===== src/rtl/video_pkg.sv =====
// Shared video constants and types for the luma / FIR front end.
package video_pkg;

  localparam int unsigned PIX_W     = 8;
  localparam int unsigned COL_W_DEF = 11;
  localparam int unsigned ROW_W_DEF = 10;
  localparam int unsigned MAX_COLS  = 1600;
  localparam int unsigned MAX_ROWS  = 900;

  // BT.601 luma weights scaled by 256; they sum to exactly 256 so white maps to 255.
  localparam int unsigned BT601_KR = 77;
  localparam int unsigned BT601_KG = 150;
  localparam int unsigned BT601_KB = 29;

  // One pixel's worth of sync flags travelling down the delay line.
  typedef struct packed {
    logic dv;
    logic hs;
    logic vs;
  } sync_t;

endpackage


===== src/rtl/video_pos_cnt.sv =====
// Pixel position tracker driven by pipeline-aligned dv/hs/vs.
// Produces column, row, last line length and a frame-start pulse that line up
// cycle for cycle with whatever data stream the syncs qualify.
module video_pos_cnt
  import video_pkg::*;
#(
  parameter int unsigned COL_W = COL_W_DEF,
  parameter int unsigned ROW_W = ROW_W_DEF
) (
  input  logic             clk,
  input  logic             rst,
  input  logic             dv,
  input  logic             hs,
  input  logic             vs,
  output logic [COL_W-1:0] col,
  output logic [ROW_W-1:0] row,
  output logic [COL_W-1:0] line_len,
  output logic             frame_start
);

  localparam logic [COL_W-1:0] COL_MAX = '1;
  localparam logic [ROW_W-1:0] ROW_MAX = '1;

  logic             hs_q, vs_q;
  logic             line_act;
  logic             vs_seen;
  logic             hs_rise, hs_fall, vs_fall;
  logic [COL_W-1:0] col_cnt;

  assign hs_rise = hs & ~hs_q;
  assign hs_fall = ~hs & hs_q;
  assign vs_fall = ~vs & vs_q;

  // Count including the current pixel, saturating; a pixel coincident with
  // the hs edge still belongs to the line that is ending.
  assign col_cnt = (dv && col != COL_MAX) ? col + 1'b1 : col;

  // A vs falling edge in the same cycle as the first pixel still arms the pulse.
  assign frame_start = dv & (vs_seen | vs_fall);

  // Registered sync copies for edge detection.
  always_ff @(posedge clk or posedge rst) begin
    if (rst) begin
      hs_q <= 1'b0;
      vs_q <= 1'b0;
    end else begin
      hs_q <= hs;
      vs_q <= vs;
    end
  end

  // Column counter and line-length capture on the hs rising edge.
  always_ff @(posedge clk or posedge rst) begin
    if (rst) begin
      col      <= '0;
      line_len <= '0;
    end else begin
      if (vs || hs_rise) col <= '0;
      else               col <= col_cnt;
      if (hs_rise) line_len <= col_cnt;
    end
  end

  // Row counter: only lines that carried at least one pixel advance it.
  always_ff @(posedge clk or posedge rst) begin
    if (rst) begin
      row      <= '0;
      line_act <= 1'b0;
    end else if (vs) begin
      row      <= '0;
      line_act <= 1'b0;
    end else if (hs_fall) begin
      if (line_act && row != ROW_MAX) row <= row + 1'b1;
      line_act <= dv;
    end else if (dv) begin
      line_act <= 1'b1;
    end
  end

  // Arm on vs falling edge, disarm when the frame's first pixel goes out.
  always_ff @(posedge clk or posedge rst) begin
    if (rst)              vs_seen <= 1'b0;
    else if (frame_start) vs_seen <= 1'b0;
    else if (vs_fall)     vs_seen <= 1'b1;
  end

endmodule


===== src/rtl/rgb_to_luma.sv =====
// Three-stage RGB -> Y (BT.601 integer) converter with matching sync delay
// and pixel position outputs for the downstream filter.
module rgb_to_luma
  import video_pkg::*;
#(
  parameter int unsigned KR    = BT601_KR,
  parameter int unsigned KG    = BT601_KG,
  parameter int unsigned KB    = BT601_KB,
  parameter int unsigned COL_W = COL_W_DEF,
  parameter int unsigned ROW_W = ROW_W_DEF
) (
  input  logic             clk,
  input  logic             rst,
  input  logic [PIX_W-1:0] r_i,
  input  logic [PIX_W-1:0] g_i,
  input  logic [PIX_W-1:0] b_i,
  input  logic             dv_i,
  input  logic             hs_i,
  input  logic             vs_i,
  output logic [PIX_W-1:0] y_o,
  output logic             dv_o,
  output logic             hs_o,
  output logic             vs_o,
  output logic [COL_W-1:0] col_o,
  output logic [ROW_W-1:0] row_o,
  output logic [COL_W-1:0] line_len_o,
  output logic             frame_start_o
);

  localparam int unsigned STAGES = 3;

  localparam logic [7:0] KR_C = KR[7:0];
  localparam logic [7:0] KG_C = KG[7:0];
  localparam logic [7:0] KB_C = KB[7:0];

  logic [15:0]            pr, pg, pb;
  logic [16:0]            sum;
  logic [PIX_W-1:0]       y_q;
  sync_t [STAGES:1]       sync_pipe;

  // S1: per-channel weighted products.
  always_ff @(posedge clk or posedge rst) begin
    if (rst) begin
      pr <= '0;
      pg <= '0;
      pb <= '0;
    end else begin
      pr <= {8'd0, KR_C} * {8'd0, r_i};
      pg <= {8'd0, KG_C} * {8'd0, g_i};
      pb <= {8'd0, KB_C} * {8'd0, b_i};
    end
  end

  // S2: sum plus half an LSB of the output so the truncation rounds half-up.
  always_ff @(posedge clk or posedge rst) begin
    if (rst) sum <= '0;
    else     sum <= {1'b0, pr} + {1'b0, pg} + {1'b0, pb} + 17'd128;
  end

  // S3: take the integer part. Bit 16 cannot be set with weights summing to
  // 256; clamping keeps other coefficient sets from wrapping to dark pixels.
  always_ff @(posedge clk or posedge rst) begin
    if (rst) y_q <= '0;
    else     y_q <= sum[16] ? '1 : sum[15:8];
  end

  // Sync delay line, one slot per arithmetic stage.
  always_ff @(posedge clk or posedge rst) begin
    if (rst) sync_pipe <= '0;
    else     sync_pipe <= {sync_pipe[STAGES-1:1], sync_t'{dv: dv_i, hs: hs_i, vs: vs_i}};
  end

  assign y_o  = y_q;
  assign dv_o = sync_pipe[STAGES].dv;
  assign hs_o = sync_pipe[STAGES].hs;
  assign vs_o = sync_pipe[STAGES].vs;

  video_pos_cnt #(
    .COL_W (COL_W),
    .ROW_W (ROW_W)
  ) u_pos (
    .clk         (clk),
    .rst         (rst),
    .dv          (dv_o),
    .hs          (hs_o),
    .vs          (vs_o),
    .col         (col_o),
    .row         (row_o),
    .line_len    (line_len_o),
    .frame_start (frame_start_o)
  );

endmodule


===== config.mk =====
export PLATFORM = asap7
export DESIGN_NAME = rgb_to_luma
export DESIGN_NICKNAME = d
export VERILOG_FILES = /design/src/rtl/video_pkg.sv /design/src/rtl/video_pos_cnt.sv /design/src/rtl/rgb_to_luma.sv
export SDC_FILE = /design/constraint.sdc
export NUM_CORES = 1
export LEC_CHECK = 0
export ABC_AREA = 1
export ABC_CLOCK_PERIOD_IN_PS = 330
export BUFFER_PORTS_ARGS = -buffer_cell BUFx2_ASAP7_75t_R
export CELL_PAD_IN_SITES_DETAIL_PLACEMENT = 1
export CELL_PAD_IN_SITES_GLOBAL_PLACEMENT = 1
export CORE_AREA = 3 3 21.3 21.5
export CORNER = BC
export CTS_CLUSTER_DIAMETER = 5
export CTS_CLUSTER_SIZE = 10
export DETAILED_ROUTE_END_ITERATION = 10
export DIE_AREA = 0 0 24.3 24.5
export GPL_TIMING_DRIVEN = 0
export PLACE_DENSITY = 0.75
export SYNTH_ARGS = -nofsm -noshare
export SYNTH_HDL_FRONTEND = slang
export SYNTH_SLANG_ARGS = --single-unit

===== constraint.sdc =====
# times in ps, capacitances in fF
create_clock -name clk -period 330 [get_ports clk]
set_clock_uncertainty 15 [all_clocks]
set_input_delay 16.5 -clock clk [delete_from_list [all_inputs] [get_ports clk]]
set_output_delay 16.5 -clock clk [all_outputs]
set_load 1 [all_outputs]

== Word-level counts from Yosys, hierarchy flattened ==
Index checks and enable logic that the tools add are counted.
Word-level totals
  register bits after elaboration: 113
  output and inout bits: 44
  logic and storage cells: 58
Cells by class
  add/subtract/negate cells: 5
  multipliers: 3
  eq/ne operators: 2
  mux-type cells: 11
  bitwise logic cells: 8
  reduce and logical (&&, ||, !) cells: 8
Operators by type and width (number)
  7-bit by 8-bit multiplier with 15-bit output, first input constant: 2
  10-bit 2-to-1 mux: 3
  11-bit 2-to-1 mux: 2
  15-bit by 16-bit adder with 17-bit output: 1
  17-bit by 13-bit adder with 17-bit output: 1
  17-bit by 8-bit adder with 17-bit output, second input constant: 1
  5-bit by 8-bit multiplier with 13-bit output, first input constant: 1
  11-bit by 1-bit adder with 11-bit output, second input constant: 1
  11-bit inequality test, second input constant: 1
  10-bit by 1-bit adder with 10-bit output, second input constant: 1
  10-bit inequality test, second input constant: 1
  8-bit 2-to-1 mux: 1
  2-bit nonzero test: 3
  1-bit 2-to-1 mux: 5
  1-bit bitwise AND: 4
  1-bit NOT: 3
  3-bit nonzero test: 1
  1-bit logical AND: 2
  2-bit AND reduction: 1
  1-bit logical OR: 1
  1-bit bitwise OR: 1

== Depth between registers and ports, before layout ==
Gate-level depths: netlist of the first run.
  word-level depth: 5
  mapped depth: 14
  gate-level depth less buffers: 14

== By module ==
A second synthesis of the first run with hierarchy kept.
Unflattened totals
  cell total of the unflattened synthesis: 898
  area total of the unflattened synthesis: 120.372 sq um
Modules (own cells, without submodules)
  rgb_to_luma: times used 1, cells an instance 675, area each 89.477 sq um, sequential area each 26.157 sq um
  video_pos_cnt: times used 1, cells an instance 223, area each 30.895 sq um, sequential area each 13.647 sq um

== Least setup slack after synthesis of the first run ==
Ideal clock, no wire load.
  path type: input -> register
  start: input port g_i[4]
  end: register pg[12]
  library setup time: 14.7 ps
  arrival: 335.9 ps
  data required time: 300.3 ps
  path slack: -35.5 ps
  cell stages on the path: 12
  path buffers: 0
  path through: INVx1 FAx1 XNOR2x2 FAx1 INVx1 NAND3x1 AND3x1 AOI21x1 NAND2x1 NAND2x1 NAND2x1 XOR2x2
Between the ends
  longest elaborated chain between the ends: 1
RTL lines
  start, declared: line rgb_to_luma.sv:15  | input logic [PIX_W-1:0] g_i,
  7-bit by 8-bit multiplier with 15-bit output: line rgb_to_luma.sv:49  | pg <= {8'd0, KG_C} * {8'd0, g_i};
  end signal, assigned: line rgb_to_luma.sv:49
  end, declared: line rgb_to_luma.sv:36  | logic [15:0] pr, pg, pb;
No other way between the ends.
A chain may end at the register's enable or synchronous reset.

== Worst setup path after layout of the first run ==
  start: register pb[11]
  end: register sum[13]
Between the ends
  longest elaborated chain between the ends: 2
RTL lines
  start, declared: line rgb_to_luma.sv:36
  start signal, assigned: line rgb_to_luma.sv:50  | pb <= {8'd0, KB_C} * {8'd0, b_i};
  17-bit by 13-bit adder with 17-bit output: line rgb_to_luma.sv:57  | else sum <= {1'b0, pr} + {1'b0, pg} + {1'b0, pb} + 17'd128;
  17-bit by 8-bit adder with 17-bit output: line rgb_to_luma.sv:57
  end signal, assigned: line rgb_to_luma.sv:57
  end, declared: line rgb_to_luma.sv:37  | logic [16:0] sum;
No other way between the ends.

==> results.tsv, run 1 <==
stage	metric	value	unit
outcome	outcome	completed	
cells_and_area	fillers	2092	
pwr	p_leak	77.5	nW
grt	grt_pass1_vias	7206	
clocking	clock-sinks	105	
drt	wl_per_cell	1.66	µm
pwr	vdd.ir_drop.worst	11.6	mV
critical_path	reg2reg_to	sum[13]	
grt	grt_pass1_wl	3.43	mm
critical_path	reg2reg_slack	10	ps
floorplan	dieArea	595	µm²
yosys	yosys_warnings	1	
cells_and_area	area_delta_synth_final	20.9	%
drt	wl_m3	1.04	mm
cells_and_area	layout_common_cells	156 x BUFx2, 145 x INVx1, 105 x DFFASRHQNx1, 105 x TIEHIx1, 80 x XOR2x2	
critical_path	crit_chain	FAx1 -> AND2x2 -> INVx1 -> FAx1 -> BUFx3 -> AO32x1 -> AO21x1 -> AO21x1 -> AO21x1 -> XOR2x2	
run	max_cap_violations	0	
timing	tns	0	ps
placement	dp.cells	1133	
yosys	async_flop_share	1.00	
yosys	synth_cell_types	41	
pwr	clkPwrFrac	0.080	
drt	dr_wl_m4	138	µm
cells_and_area	layoutNonFillerInstCount	1239	
drt	wl_m2	829	µm
critical_path	start_kind	flop	
timing	max_freq	3.12	GHz
clocking	cts.clk_slew.worst_paths	25	ps
placement	io_buffers	67	
cells_and_area	multi_input_comb_area	64.1	µm²
floorplan	num_rows	67	
worst_hold_path	min_to	pr[5]	
drt	drt_iter0_drc	157	
cells_and_area	antenna_cells	0	
worst_hold_path	hold_path_class	input port to flop	
drt	drc_errors	0	
yosys	synthFlopType	DFFASRHQNx1	
timing	setup_violations	0	
pwr	power.total	3.36	mW
clocking	clockRootBuffer	BUFx4	
drt	wirelength	2.06	mm
clocking	cts_buffer_depth	2	
placement	hpwlAfterDp	1.75	mm
critical_path	cpPeakStageDelay	52	ps
clocking	numCtsBuffers	9	
pwr	power_frac_comb	0.726	
timing	hold_violations	0	
floorplan	core_area	330	µm²
timing	post-route-min-period	320	ps
yosys	synth_area	112	µm²
floorplan	fp.dieW	24.3	µm
floorplan	initial_core_util	0.340	
clocking	clk_latency	53	ps
cells_and_area	ff_latch_area	39.8	µm²
critical_path	worst-path-buf-inv	2	
yosys	syn_area_per_cell	0.136	µm²
cells_and_area	final_nets	1169	
pwr	powerDensity	24700	nW/µm²
timing	slew_headroom	0.681	
critical_path	cp_top_family	adder cells	
pwr	internal-power	1.98	mW
drt	viasPerCell	5.67	
critical_path	cp.required	353	ps
pwr	swShare	0.412	
critical_path	slowest_stage	DFFASRHQNx1	
timing	worstMarginPinSlew	102	ps
drt	firstDrtPassIters	4	
placement	post-place-ws	-60.3	ps
cells_and_area	layout_commonest_cell	BUFx2	
worst_hold_path	min_from	r_i[5]	
grt	gr-usage-all-layers	0.0435	
critical_path	r2r-start	pb[11]	
critical_path	worstPathMaxFanout	3	
critical_path	worst_path_most_repeated_cell	AO21x1	
yosys	yosys_register_bits	105	
grt	grt_max_degree	43	
critical_path	endpoint_kind	flop	
timing	slew_violations	0	
critical_path	arrival	343	ps
cells_and_area	drive_gt1_frac	0.367	
timing	final.setup.worst_slack	9.77	ps
critical_path	r2r_cells	10	
yosys	syn_inst	825	
drt	top_layer	M5	
clocking	htree_levels	3	
drt	ant_nets	0	
floorplan	die_h	24.5	µm
timing	rsz0062_at_grt	false	
timing	period_share	0.970	
critical_path	crit_type	flop to flop	
pwr	seq_power_share	0.195	
grt	overflow	0	
drt	via_count	7025	
clocking	cts_tree	done	
yosys	seq_area_frac_synth	0.354	
placement	gp_congestion	0.557	
floorplan	pin_count	73	
worst_hold_path	hold-path-cell-count	5	
pwr	switchingPower	1.38	mW
critical_path	cp-startpoint	pb[11]	
logic make-up (layout without fill, tap and decap cells):
logic type      Yosys count  in the layout  synth area share
simple gates            267            267             0.221
flops                   105            105             0.354
other cells               1            105          0.000389
compound gates          130            130             0.119
buf+inv                 172            348            0.0760
xor+xnor                107            107             0.154
fa+ha+maj                43             43            0.0761
synthesized netlist by cell type (all sizes together), types with 2 or more instances:
library cell | instances | area [µm²]
AND2 | 64 | 5.60
AND3 | 36 | 3.15
AND4 | 2 | 0.204
AO21 | 64 | 5.60
AO221 | 2 | 0.292
AO32 | 2 | 0.233
AOI21 | 21 | 2.45
AOI22 | 2 | 0.292
BUF | 12 | 1.30
DFFASRHQN | 105 | 39.8
FA | 40 | 8.16
INV | 160 | 7.25
MAJ | 3 | 0.394
NAND2 | 61 | 5.86
NAND3 | 6 | 0.962
NOR2 | 81 | 7.32
NOR3 | 2 | 0.321
OA21 | 14 | 1.43
OAI21 | 20 | 2.33
OR2 | 7 | 0.612
OR3 | 3 | 0.262
OR4 | 4 | 0.408
XNOR2 | 21 | 3.41
XOR2 | 86 | 13.9
registers in the layout, indices dropped and copies added, names as in the netlist:
name	flops
pg	15
pr	15
pb	13
u_pos.col	11
u_pos.line_len	11
u_pos.row	10
sum	9
y_o	8
sync_pipe	6
dv_o	1
hs_o	1
u_pos.hs_q	1
u_pos.line_act	1
u_pos.vs_q	1
u_pos.vs_seen	1
vs_o	1
power groups by stage:
stage | logic [mW] | clock network [mW] | registers, mW
2_1_floorplan | 2.14 | 0 | 0.661
3_3_place_gp | 2.31 | 0 | 0.673
3_5_place_dp | 2.34 | 0 | 0.671
4_1_cts | 2.43 | 0.276 | 0.657
5_1_grt | 2.56 | 0.288 | 0.661
6_report | 2.44 | 0.267 | 0.654
worst register-to-register path: cells and delay by family, from the launching register on:
family / cells / stage delay, ps
buffers and inverters: 2 / 32
and+or+nand+nor: 1 / 22
AOI/OAI and AO/OA: 4 / 73
adders and majority gates: 2 / 89
xor gates and xnor gates: 1 / 24
DFF: 1 / 52
worst max path at each step:
stage	end	slack (ps)	cells after the start
2_1_floorplan	pg[12]	-15	13
3_5_place_dp	pg[12]	-60	12
4_1_cts	pg[12]	7	17
5_1_grt	sum[15]	2	10
3_3_place_gp	pg[12]	-57	12
6_report	sum[13]	10	10
what timing repair did:
item | CTS | global route
pin swaps | 2 | 4
hold endpoints to repair | 136 | 0
setup buffers | 5 | 4
setup endpoints to repair | 4 | 5
gates resized for setup | 0 | 1
gates cloned | 0 | 0
hold buffers | 81 | 0
final cells by class:
cell class / instances / area share
tap: 134 / 0.0288
clock inverter: 6 / 0.00794
clock buffer: 10 / 0.00730
inverter: 160 / 0.0542
sequential: 105 / 0.293
timing repair buffer: 160 / 0.0923
multi-input combinational: 547 / 0.472
tie: 105 / 0.0338
buffer: 12 / 0.0108
metal layers:
metal | vias to the layer above | track usage
M7 | - | 0
M6 | 0 | 0
M5 | 0 | 0.00954
M4 | 27 | 0.0146
M3 | 181 | 0.0918
M2 | 3952 | 0.0942
M1 | 2865 | -
stage by stage:
step	cell area [µm²]	hold WS [ps]	utilization
final	136	2.82	0.412
after detailed placement	127	2.89	0.385
after CTS	136	0.0347	0.410
after floorplan	117	-8.47	-
after global placement	126	2.83	0.382
after global routing	136	1.57	0.412
Power figures use the tool's default switching activity.
==> inputs of run 2 (changes only) <==
--- a/config.mk
+++ b/config.mk
@@ -5,7 +5,6 @@
 export SDC_FILE = /design/constraint.sdc
 export NUM_CORES = 1
 export LEC_CHECK = 0
-export ABC_AREA = 1
 export ABC_CLOCK_PERIOD_IN_PS = 330
 export BUFFER_PORTS_ARGS = -buffer_cell BUFx2_ASAP7_75t_R
 export CELL_PAD_IN_SITES_DETAIL_PLACEMENT = 1
==> run 2 against run 1 <==
Net effect:
- count of clock-buffer cells in the layout shrank 1
- critical path depth is 6 higher
- flip-flop and latch count did not move
- clock power grew 4%
- global-route usage hardly changed
- total power down 6.3%
- non-clock buffer count increased by 31
- largest power group unchanged
- final cell count fell by 1.7%
- routed wire length is 3.1% higher
- worst hold slack better by 1.7 ps
==> results.tsv, run 2 <==
stage	metric	value	unit	change
timing	period_share	0.987		+0.0167
worst_hold_path	min_from	g_i[5]		
drt	wl_per_cell	1.74	µm	+4.8%
critical_path	r2r_cells	10		unchanged
outcome	outcome	completed		
pwr	powerDensity	22900	nW/µm²	-7.5%
placement	place_area	127	µm²	about the same
clocking	clk_latency	53	ps	about the same
floorplan	num_rows	67		unchanged
cells_and_area	antenna_cells	0		unchanged
yosys	synth.top_cell.area_share	0.356		+0.00138
pwr	p_leak	80.0	nW	+3.1%
grt	grt_pass1_vias	7226		+0.28%
drt	ant_nets	0		unchanged
yosys	async_flop_share	1.00		unchanged
cells_and_area	multi_input_comb_area	63.9	µm²	-0.30%
yosys	syn_inst	790		-4.2%
clocking	htree_levels	3		unchanged
timing	setup_violations	0		unchanged
timing	worstMarginPinSlew	108	ps	+5.84 ps
pwr	vdd.ir_drop.worst	9.99	mV	-14%
drt	wl_m3	1.09	mm	+4.1%
critical_path	arrival	350	ps	+6 ps
timing	hold_violations	0		unchanged
drt	dr_wl_m4	119	µm	-14%
floorplan	initial_core_util	0.339		-0.00132
yosys	syn_area_per_cell	0.142	µm²	+4.0%
clocking	cts.clk_slew.worst_paths	26	ps	+2 ps
drt	drt_iter0_drc	171		+8.9%
yosys	synthFlopType	DFFASRHQNx1		
critical_path	worstPathMaxFanout	10		+7
floorplan	dieArea	595	µm²	unchanged
placement	hpwlAfterDp	1.73	mm	-0.93%
cells_and_area	drive_gt1_frac	0.450		+0.0837
drt	viasPerCell	6.04		+6.6%
yosys	synth.most_common_cell	INVx1		
clocking	cts_buffer_depth	2		unchanged
grt	overflow	0		unchanged
cells_and_area	layout_commonest_cell	BUFx2		
cells_and_area	design_area	138	µm²	+1.2%
yosys	synth_area	112	µm²	-0.39%
worst_hold_path	min_to	pg[15]		
grt	grt_pass1_wl	3.46	mm	+0.96%
clocking	numCtsBuffers	9		unchanged
yosys	seq_area_frac_synth	0.356		+0.00138
grt	gr-usage-all-layers	0.0438		+0.000272
timing	slew_violations	0		unchanged
yosys	yosys_register_bits	105		unchanged
critical_path	endpoint_kind	flop		
drt	firstDrtPassIters	2		-2
yosys	yosys_warnings	1		unchanged
timing	max_freq	3.07	GHz	-1.7%
critical_path	reg2reg_to	sum[15]		
critical_path	start_kind	input port		
worst_hold_path	hold-path-cell-count	5		unchanged
run	max_cap_violations	0		unchanged
drt	drc_errors	0		unchanged
timing	post-route-min-period	326	ps	+5.52 ps
yosys	synth_cell_types	40		-2.4%
drt	wirelength	2.13	mm	+3.1%
grt	grt_max_degree	38		-12%
cells_and_area	largest_registers	pg (15), pr (15), pb (13)		
cells_and_area	final_nets	1148		-1.8%
floorplan	core_area	330	µm²	unchanged
critical_path	r2r-start	pb[12]		
cells_and_area	area_delta_synth_final	22.9	%	
clocking	cts_resized	0		unchanged
clocking	clock-sinks	105		unchanged
cells_and_area	fillers	2048		-2.1%
cells_and_area	layout_common_cells	166 x BUFx2, 114 x INVx1, 105 x DFFASRHQNx1, 105 x TIEHIx1, 67 x XNOR2x2		
floorplan	die_h	24.5	µm	unchanged
yosys	synth_common_cells	126 x INVx1, 105 x DFFASRHQNx1, 67 x XNOR2x2, 60 x AND2x2, 59 x AO21x1		
critical_path	crit_type	input port to flop		
worst_hold_path	hold_path_class	input port to flop		
timing	timing.hold.ws	4.54	ps	+1.72 ps
drt	via_count	7360		+4.8%
clocking	cts_tree	done		
timing	slew_headroom	0.663		-0.0183
cells_and_area	ff_latch_area	39.8	µm²	unchanged
placement	io_buffers	66		-1.5%
floorplan	fp.dieW	24.3	µm	unchanged
floorplan	pin_count	73		unchanged
placement	gp_congestion	0.524		-5.9%
critical_path	reg2reg_slack	9	ps	about the same
yosys	synthTopCellsByArea	DFFASRHQNx1 36%, XNOR2x2 9.6%, FAx1 7.3%		
clocking	clockRootBuffer	BUFx4		
critical_path	cp.required	354	ps	about the same
yosys	synth_top_cell_by_area	DFFASRHQNx1		
drt	wl_m2	852	µm	+2.8%
-- run 2: cell types whose count changed after synthesis, moves of 16 or more --
cell	delta
XOR2x2	-31
AND3x1	+16
NOR2x1	-56
XNOR2x2	+49
NAND2x1	-26
INVx1	-24
-- run 2: cells by family after synthesis --
| kind of cell | share of synthesized area |
|---|---|
| fa+ha+maj | 0.0940 |
| flops | 0.356 |
| other cells | 0.000391 |
| simple gates | 0.169 |
| xor+xnor | 0.174 |
| compound gates | 0.134 |
| buf+inv | 0.0731 |
-- run 2: final cells by class --
cell class	instances	share of cell area
multi-input cells	526	0.465
flip-flops and latches	105	0.289
repair buffers	174	0.0980
inverters	129	0.0445
tie cells	105	0.0334
well taps	134	0.0284
plain buffers	29	0.0243
clock inverters	7	0.0106
clock buffers	9	0.00668
-- run 2: what timing repair did --
item | in CTS | in global routing
endpoints found under the hold margin | 62 | 0
hold buffers | 85 | 0
setup buffers | 8 | 13
setup endpoints to repair | 7 | 6
pin swaps | 6 | 9
-- run 2: where the power goes --
group / switching [mW] / total, mW / leakage (nW) / internal (mW)
Sequential: 0.0678 / 0.645 / 11.9 / 0.577
Clock: 0.189 / 0.277 / 1.36 / 0.0881
Combinational: 0.926 / 2.23 / 66.8 / 1.30
Total: 1.18 / 3.15 / 80.0 / 1.96
-- run 2: routing by layer --
layer,up-vias,GRT usage,part of all wire
M1,2912,-,-
M2,4195,0.0954,0.40
M3,212,0.0937,0.51
M4,41,0.00915,0.056
M5,0,0.0128,0.031
M6,0,0,0
M7,-,0,0
-- run 2: worst max-delay path by stage --
| stage | cells after the start | endpoint | slack (ps) | from |
|---|---|---|---|---|
| after global routing | 16 | pg[14] | -1 | g_i[3] |
| after CTS | 13 | pr[11] | 0.2 | r_i[4] |
| after detailed placement | 13 | pg[13] | -62 | g_i[3] |
| after floorplan | 14 | pb[12] | -17 | b_i[2] |
| final | 16 | pg[14] | 4 | g_i[3] |
| after global placement | 13 | pg[13] | -60 | g_i[3] |
-- run 2: critical path, stage by stage --
cell	delay [ps]
BUFx2	11
BUFx2	19
BUFx12f	17
INVx5	6
FAx1	48
AND3x1	25
INVx1	10
FAx1	42
BUFx3	20
XOR2x2	21
OA211x2	29
AO21x1	18
AO22x2	21
NOR2x1	7
AO221x1	20
BUFx2	13
-- run 2: per-stage QoR --
step,power [mW],instances,TNS [ps],worst slack [ps],util
finish,3.15,1218,0,4.25,0.417
global route,3.28,1218,-1.21,-1.21,0.417
CTS,3.15,1205,0,0.234,0.413
detailed placement,2.77,1096,-732,-61.6,0.385
global placement,2.75,1094,-662,-59.7,0.383
floorplan,2.59,894,-79.1,-16.6,-
==> inputs of run 3 (changes only) <==
--- a/config.mk
+++ b/config.mk
@@ -6,13 +6,13 @@
 export NUM_CORES = 1
 export LEC_CHECK = 0
 export ABC_CLOCK_PERIOD_IN_PS = 330
-export BUFFER_PORTS_ARGS = -buffer_cell BUFx2_ASAP7_75t_R
+export BUFFER_PORTS_ARGS = -buffer_cell BUFx4_ASAP7_75t_R
 export CELL_PAD_IN_SITES_DETAIL_PLACEMENT = 1
 export CELL_PAD_IN_SITES_GLOBAL_PLACEMENT = 1
 export CORE_AREA = 3 3 21.3 21.5
 export CORNER = BC
 export CTS_CLUSTER_DIAMETER = 5
-export CTS_CLUSTER_SIZE = 10
+export CTS_CLUSTER_SIZE = 24
 export DETAILED_ROUTE_END_ITERATION = 10
 export DIE_AREA = 0 0 24.3 24.5
 export GPL_TIMING_DRIVEN = 0
==> run 3 against run 2 <==
Net effect:
- the run now ends with negative hold slack unresolved
- flip-flop and latch count stayed put
- register-to-register slack improved by 7 ps
- core utilization up 0.27 points
- count of clock-buffer cells in the layout unchanged
- via count shrank 0.50%
- combinational power is essentially flat
- global-route usage about the same
- setup slack gained 0.062 ps
==> results.tsv, run 3 (synthesis gave the netlist of run 2 again) <==
stage	metric	value	unit	change
floorplan	pin_count	73		unchanged
timing	max_freq	3.07	GHz	about the same
critical_path	cp-startpoint	b_i[3]		
critical_path	crit_type	input port to flop		
cells_and_area	layoutNonFillerInstCount	1211		-0.57%
critical_path	arrival	347	ps	-3 ps
cells_and_area	fillers	2039		-0.44%
cells_and_area	area_delta_synth_final	23.7	%	
timing	worstMarginPinSlew	140	ps	+32.4 ps
clocking	cts_resized	0		unchanged
clocking	htree_levels	3		unchanged
critical_path	cpPeakStageDelay	52	ps	+4 ps
timing	timing.hold.ws	-0.495	ps	-5.04 ps
drt	via_count	7323		-0.50%
cells_and_area	antenna_cells	0		unchanged
clocking	clockRootBuffer	BUFx4		
cells_and_area	layout_commonest_cell	INVx1		
cells_and_area	layout_common_cells	114 x INVx1, 105 x DFFASRHQNx1, 105 x TIEHIx1		
drt	ant_nets	0		unchanged
clocking	cts_buffer_depth	2		unchanged
grt	overflow	0		unchanged
critical_path	worstPathMaxFanout	6		-4
critical_path	r2r-start	pg[8]		
timing	slew_violations	0		unchanged
drt	wirelength	2.12	mm	-0.38%
floorplan	initial_core_util	0.339		unchanged
timing	tns	0	ps	unchanged
timing	period_share	0.987		about the same
timing	post-route-min-period	326	ps	-0.0623 ps
placement	dp.cells	1096		unchanged
grt	grt_max_degree	37		-2.6%
cells_and_area	post-route-util	0.419		+0.00269
placement	place_area	129	µm²	+1.5%
clocking	clk_latency	52	ps	about the same
pwr	p_leak	81.8	nW	+2.3%
grt	grt_pass1_wl	3.42	mm	-1.1%
floorplan	dieArea	595	µm²	unchanged
floorplan	fp.dieW	24.3	µm	unchanged
clocking	clock-sinks	105		unchanged
drt	drc_errors	0		unchanged
floorplan	core_area	330	µm²	unchanged
drt	wl_per_cell	1.75	µm	+0.20%
worst_hold_path	hold_path_class	input port to asynchronous set/reset pin		
drt	viasPerCell	6.05		about the same
cells_and_area	design_area	138	µm²	+0.65%
critical_path	crit_chain	BUFx4 -> INVx2 -> FAx1 -> XOR2x2 -> FAx1 -> INVx1 -> FAx1 -> MAJx2 -> MAJx2 -> INVx1 -> AO21x1 -> MAJx2 -> OA22x2 -> OA21x2		
timing	hold_violations	1		+1
placement	hpwlAfterDp	1.73	mm	about the same
clocking	numCtsBuffers	9		unchanged
cells_and_area	largest_registers	pg (15), pr (15), pb (13)		
floorplan	die_h	24.5	µm	unchanged
placement	gp_congestion	0.522		-0.31%
pwr	vdd.ir_drop.worst	10.6	mV	+5.9%
run	max_cap_violations	0		unchanged
cells_and_area	final_nets	1141		-0.61%
placement	io_buffers	66		unchanged
clocking	cts.clk_slew.worst_paths	24	ps	-3 ps
floorplan	num_rows	67		unchanged
drt	drt_iter0_drc	166		-2.9%
grt	grt_pass1_vias	7086		-1.9%
pwr	power.total	3.14	mW	-0.22%
timing	setup_violations	0		unchanged
critical_path	endpoint_kind	flop		
critical_path	cp.required	351	ps	-3 ps
cells_and_area	drive_gt1_frac	0.447		-0.00357
pwr	powerDensity	22700	nW/µm²	-0.86%
timing	slew_headroom	0.561		-0.101
clocking	cts_tree	done		
grt	gr-usage-all-layers	0.0434		-0.000358
outcome	outcome	finished, violations left		
critical_path	start_kind	input port		
drt	firstDrtPassIters	3		+1
outcome	violations	negative hold slack		
critical_path	slowest_stage	FAx1		
[run 3: cell types whose count changed in the layout (fill, tap and decap cells not counted), sizes merged]
cell / change
BUF: -7
CKINVDC: -2
INV: +2
[run 3: final timing paths]
kind | end | slack [ps] | cells past startpoint
setup / recovery | pb[12] | 4 | 14
hold / removal | u_pos.line_len[6] | -0.5 | 4
setup reg to reg | sum[15] | 16 | 8
hold reg to reg | y_o[4] | 13 | 1
max in group asynchronous | pr[1] | 219 | 5
min in group clk | pg[14] | 3 | 5
[run 3: critical path, delay by kind of cell]
family	cells	cell delay [ps]
AO/OA/AOI/OAI	3	44
adder cells (fa/ha/maj)	6	195
XOR/XNOR	1	28
buffers and inverters	4	61
[run 3: cell type report]
| cell class | count | area (µm²) | area share |
|---|---|---|---|
| Sequential cell | 105 | 39.8 | 0.287 |
| Timing Repair Buffer | 167 | 14.9 | 0.108 |
| Tap cell | 134 | 3.91 | 0.0282 |
| Inverter | 129 | 6.12 | 0.0442 |
| Clock inverter | 7 | 0.948 | 0.00684 |
| Multi-Input combinational cell | 526 | 63.9 | 0.462 |
| Buffer | 29 | 3.34 | 0.0241 |
| Clock buffer | 9 | 0.919 | 0.00663 |
| Tie cell | 105 | 4.59 | 0.0332 |
[run 3: what timing repair did]
item	CTS	global route
pin swaps	7	7
setup endpoints to repair	7	7
hold buffers	78	1
endpoints found under the hold margin	62	1
setup buffers	9	11
[run 3: metrics by stage]
step	hold slack (ps)	worst slack [ps]
3_5_place_dp	7.90	-61.5
3_3_place_gp	7.84	-60.1
2_1_floorplan	-8.47	-16.6
5_1_grt	0.898	-3.99
6_report	-0.495	4.32
4_1_cts	0.131	1.40
[run 3: power breakdown]
part,total [mW],switching (mW),internal [mW]
Combinational,2.23,0.921,1.31
Sequential,0.645,0.0680,0.577
Clock,0.267,0.182,0.0848
Total,3.14,1.17,1.97
[run 3: routing by layer]
| layer | track usage | wire length [µm] |
|---|---|---|
| M7 | 0 | 0 |
| M6 | 0 | 0 |
| M5 | 0.0105 | 54 |
| M4 | 0.0106 | 129 |
| M3 | 0.0909 | 1080 |
| M2 | 0.0975 | 851 |
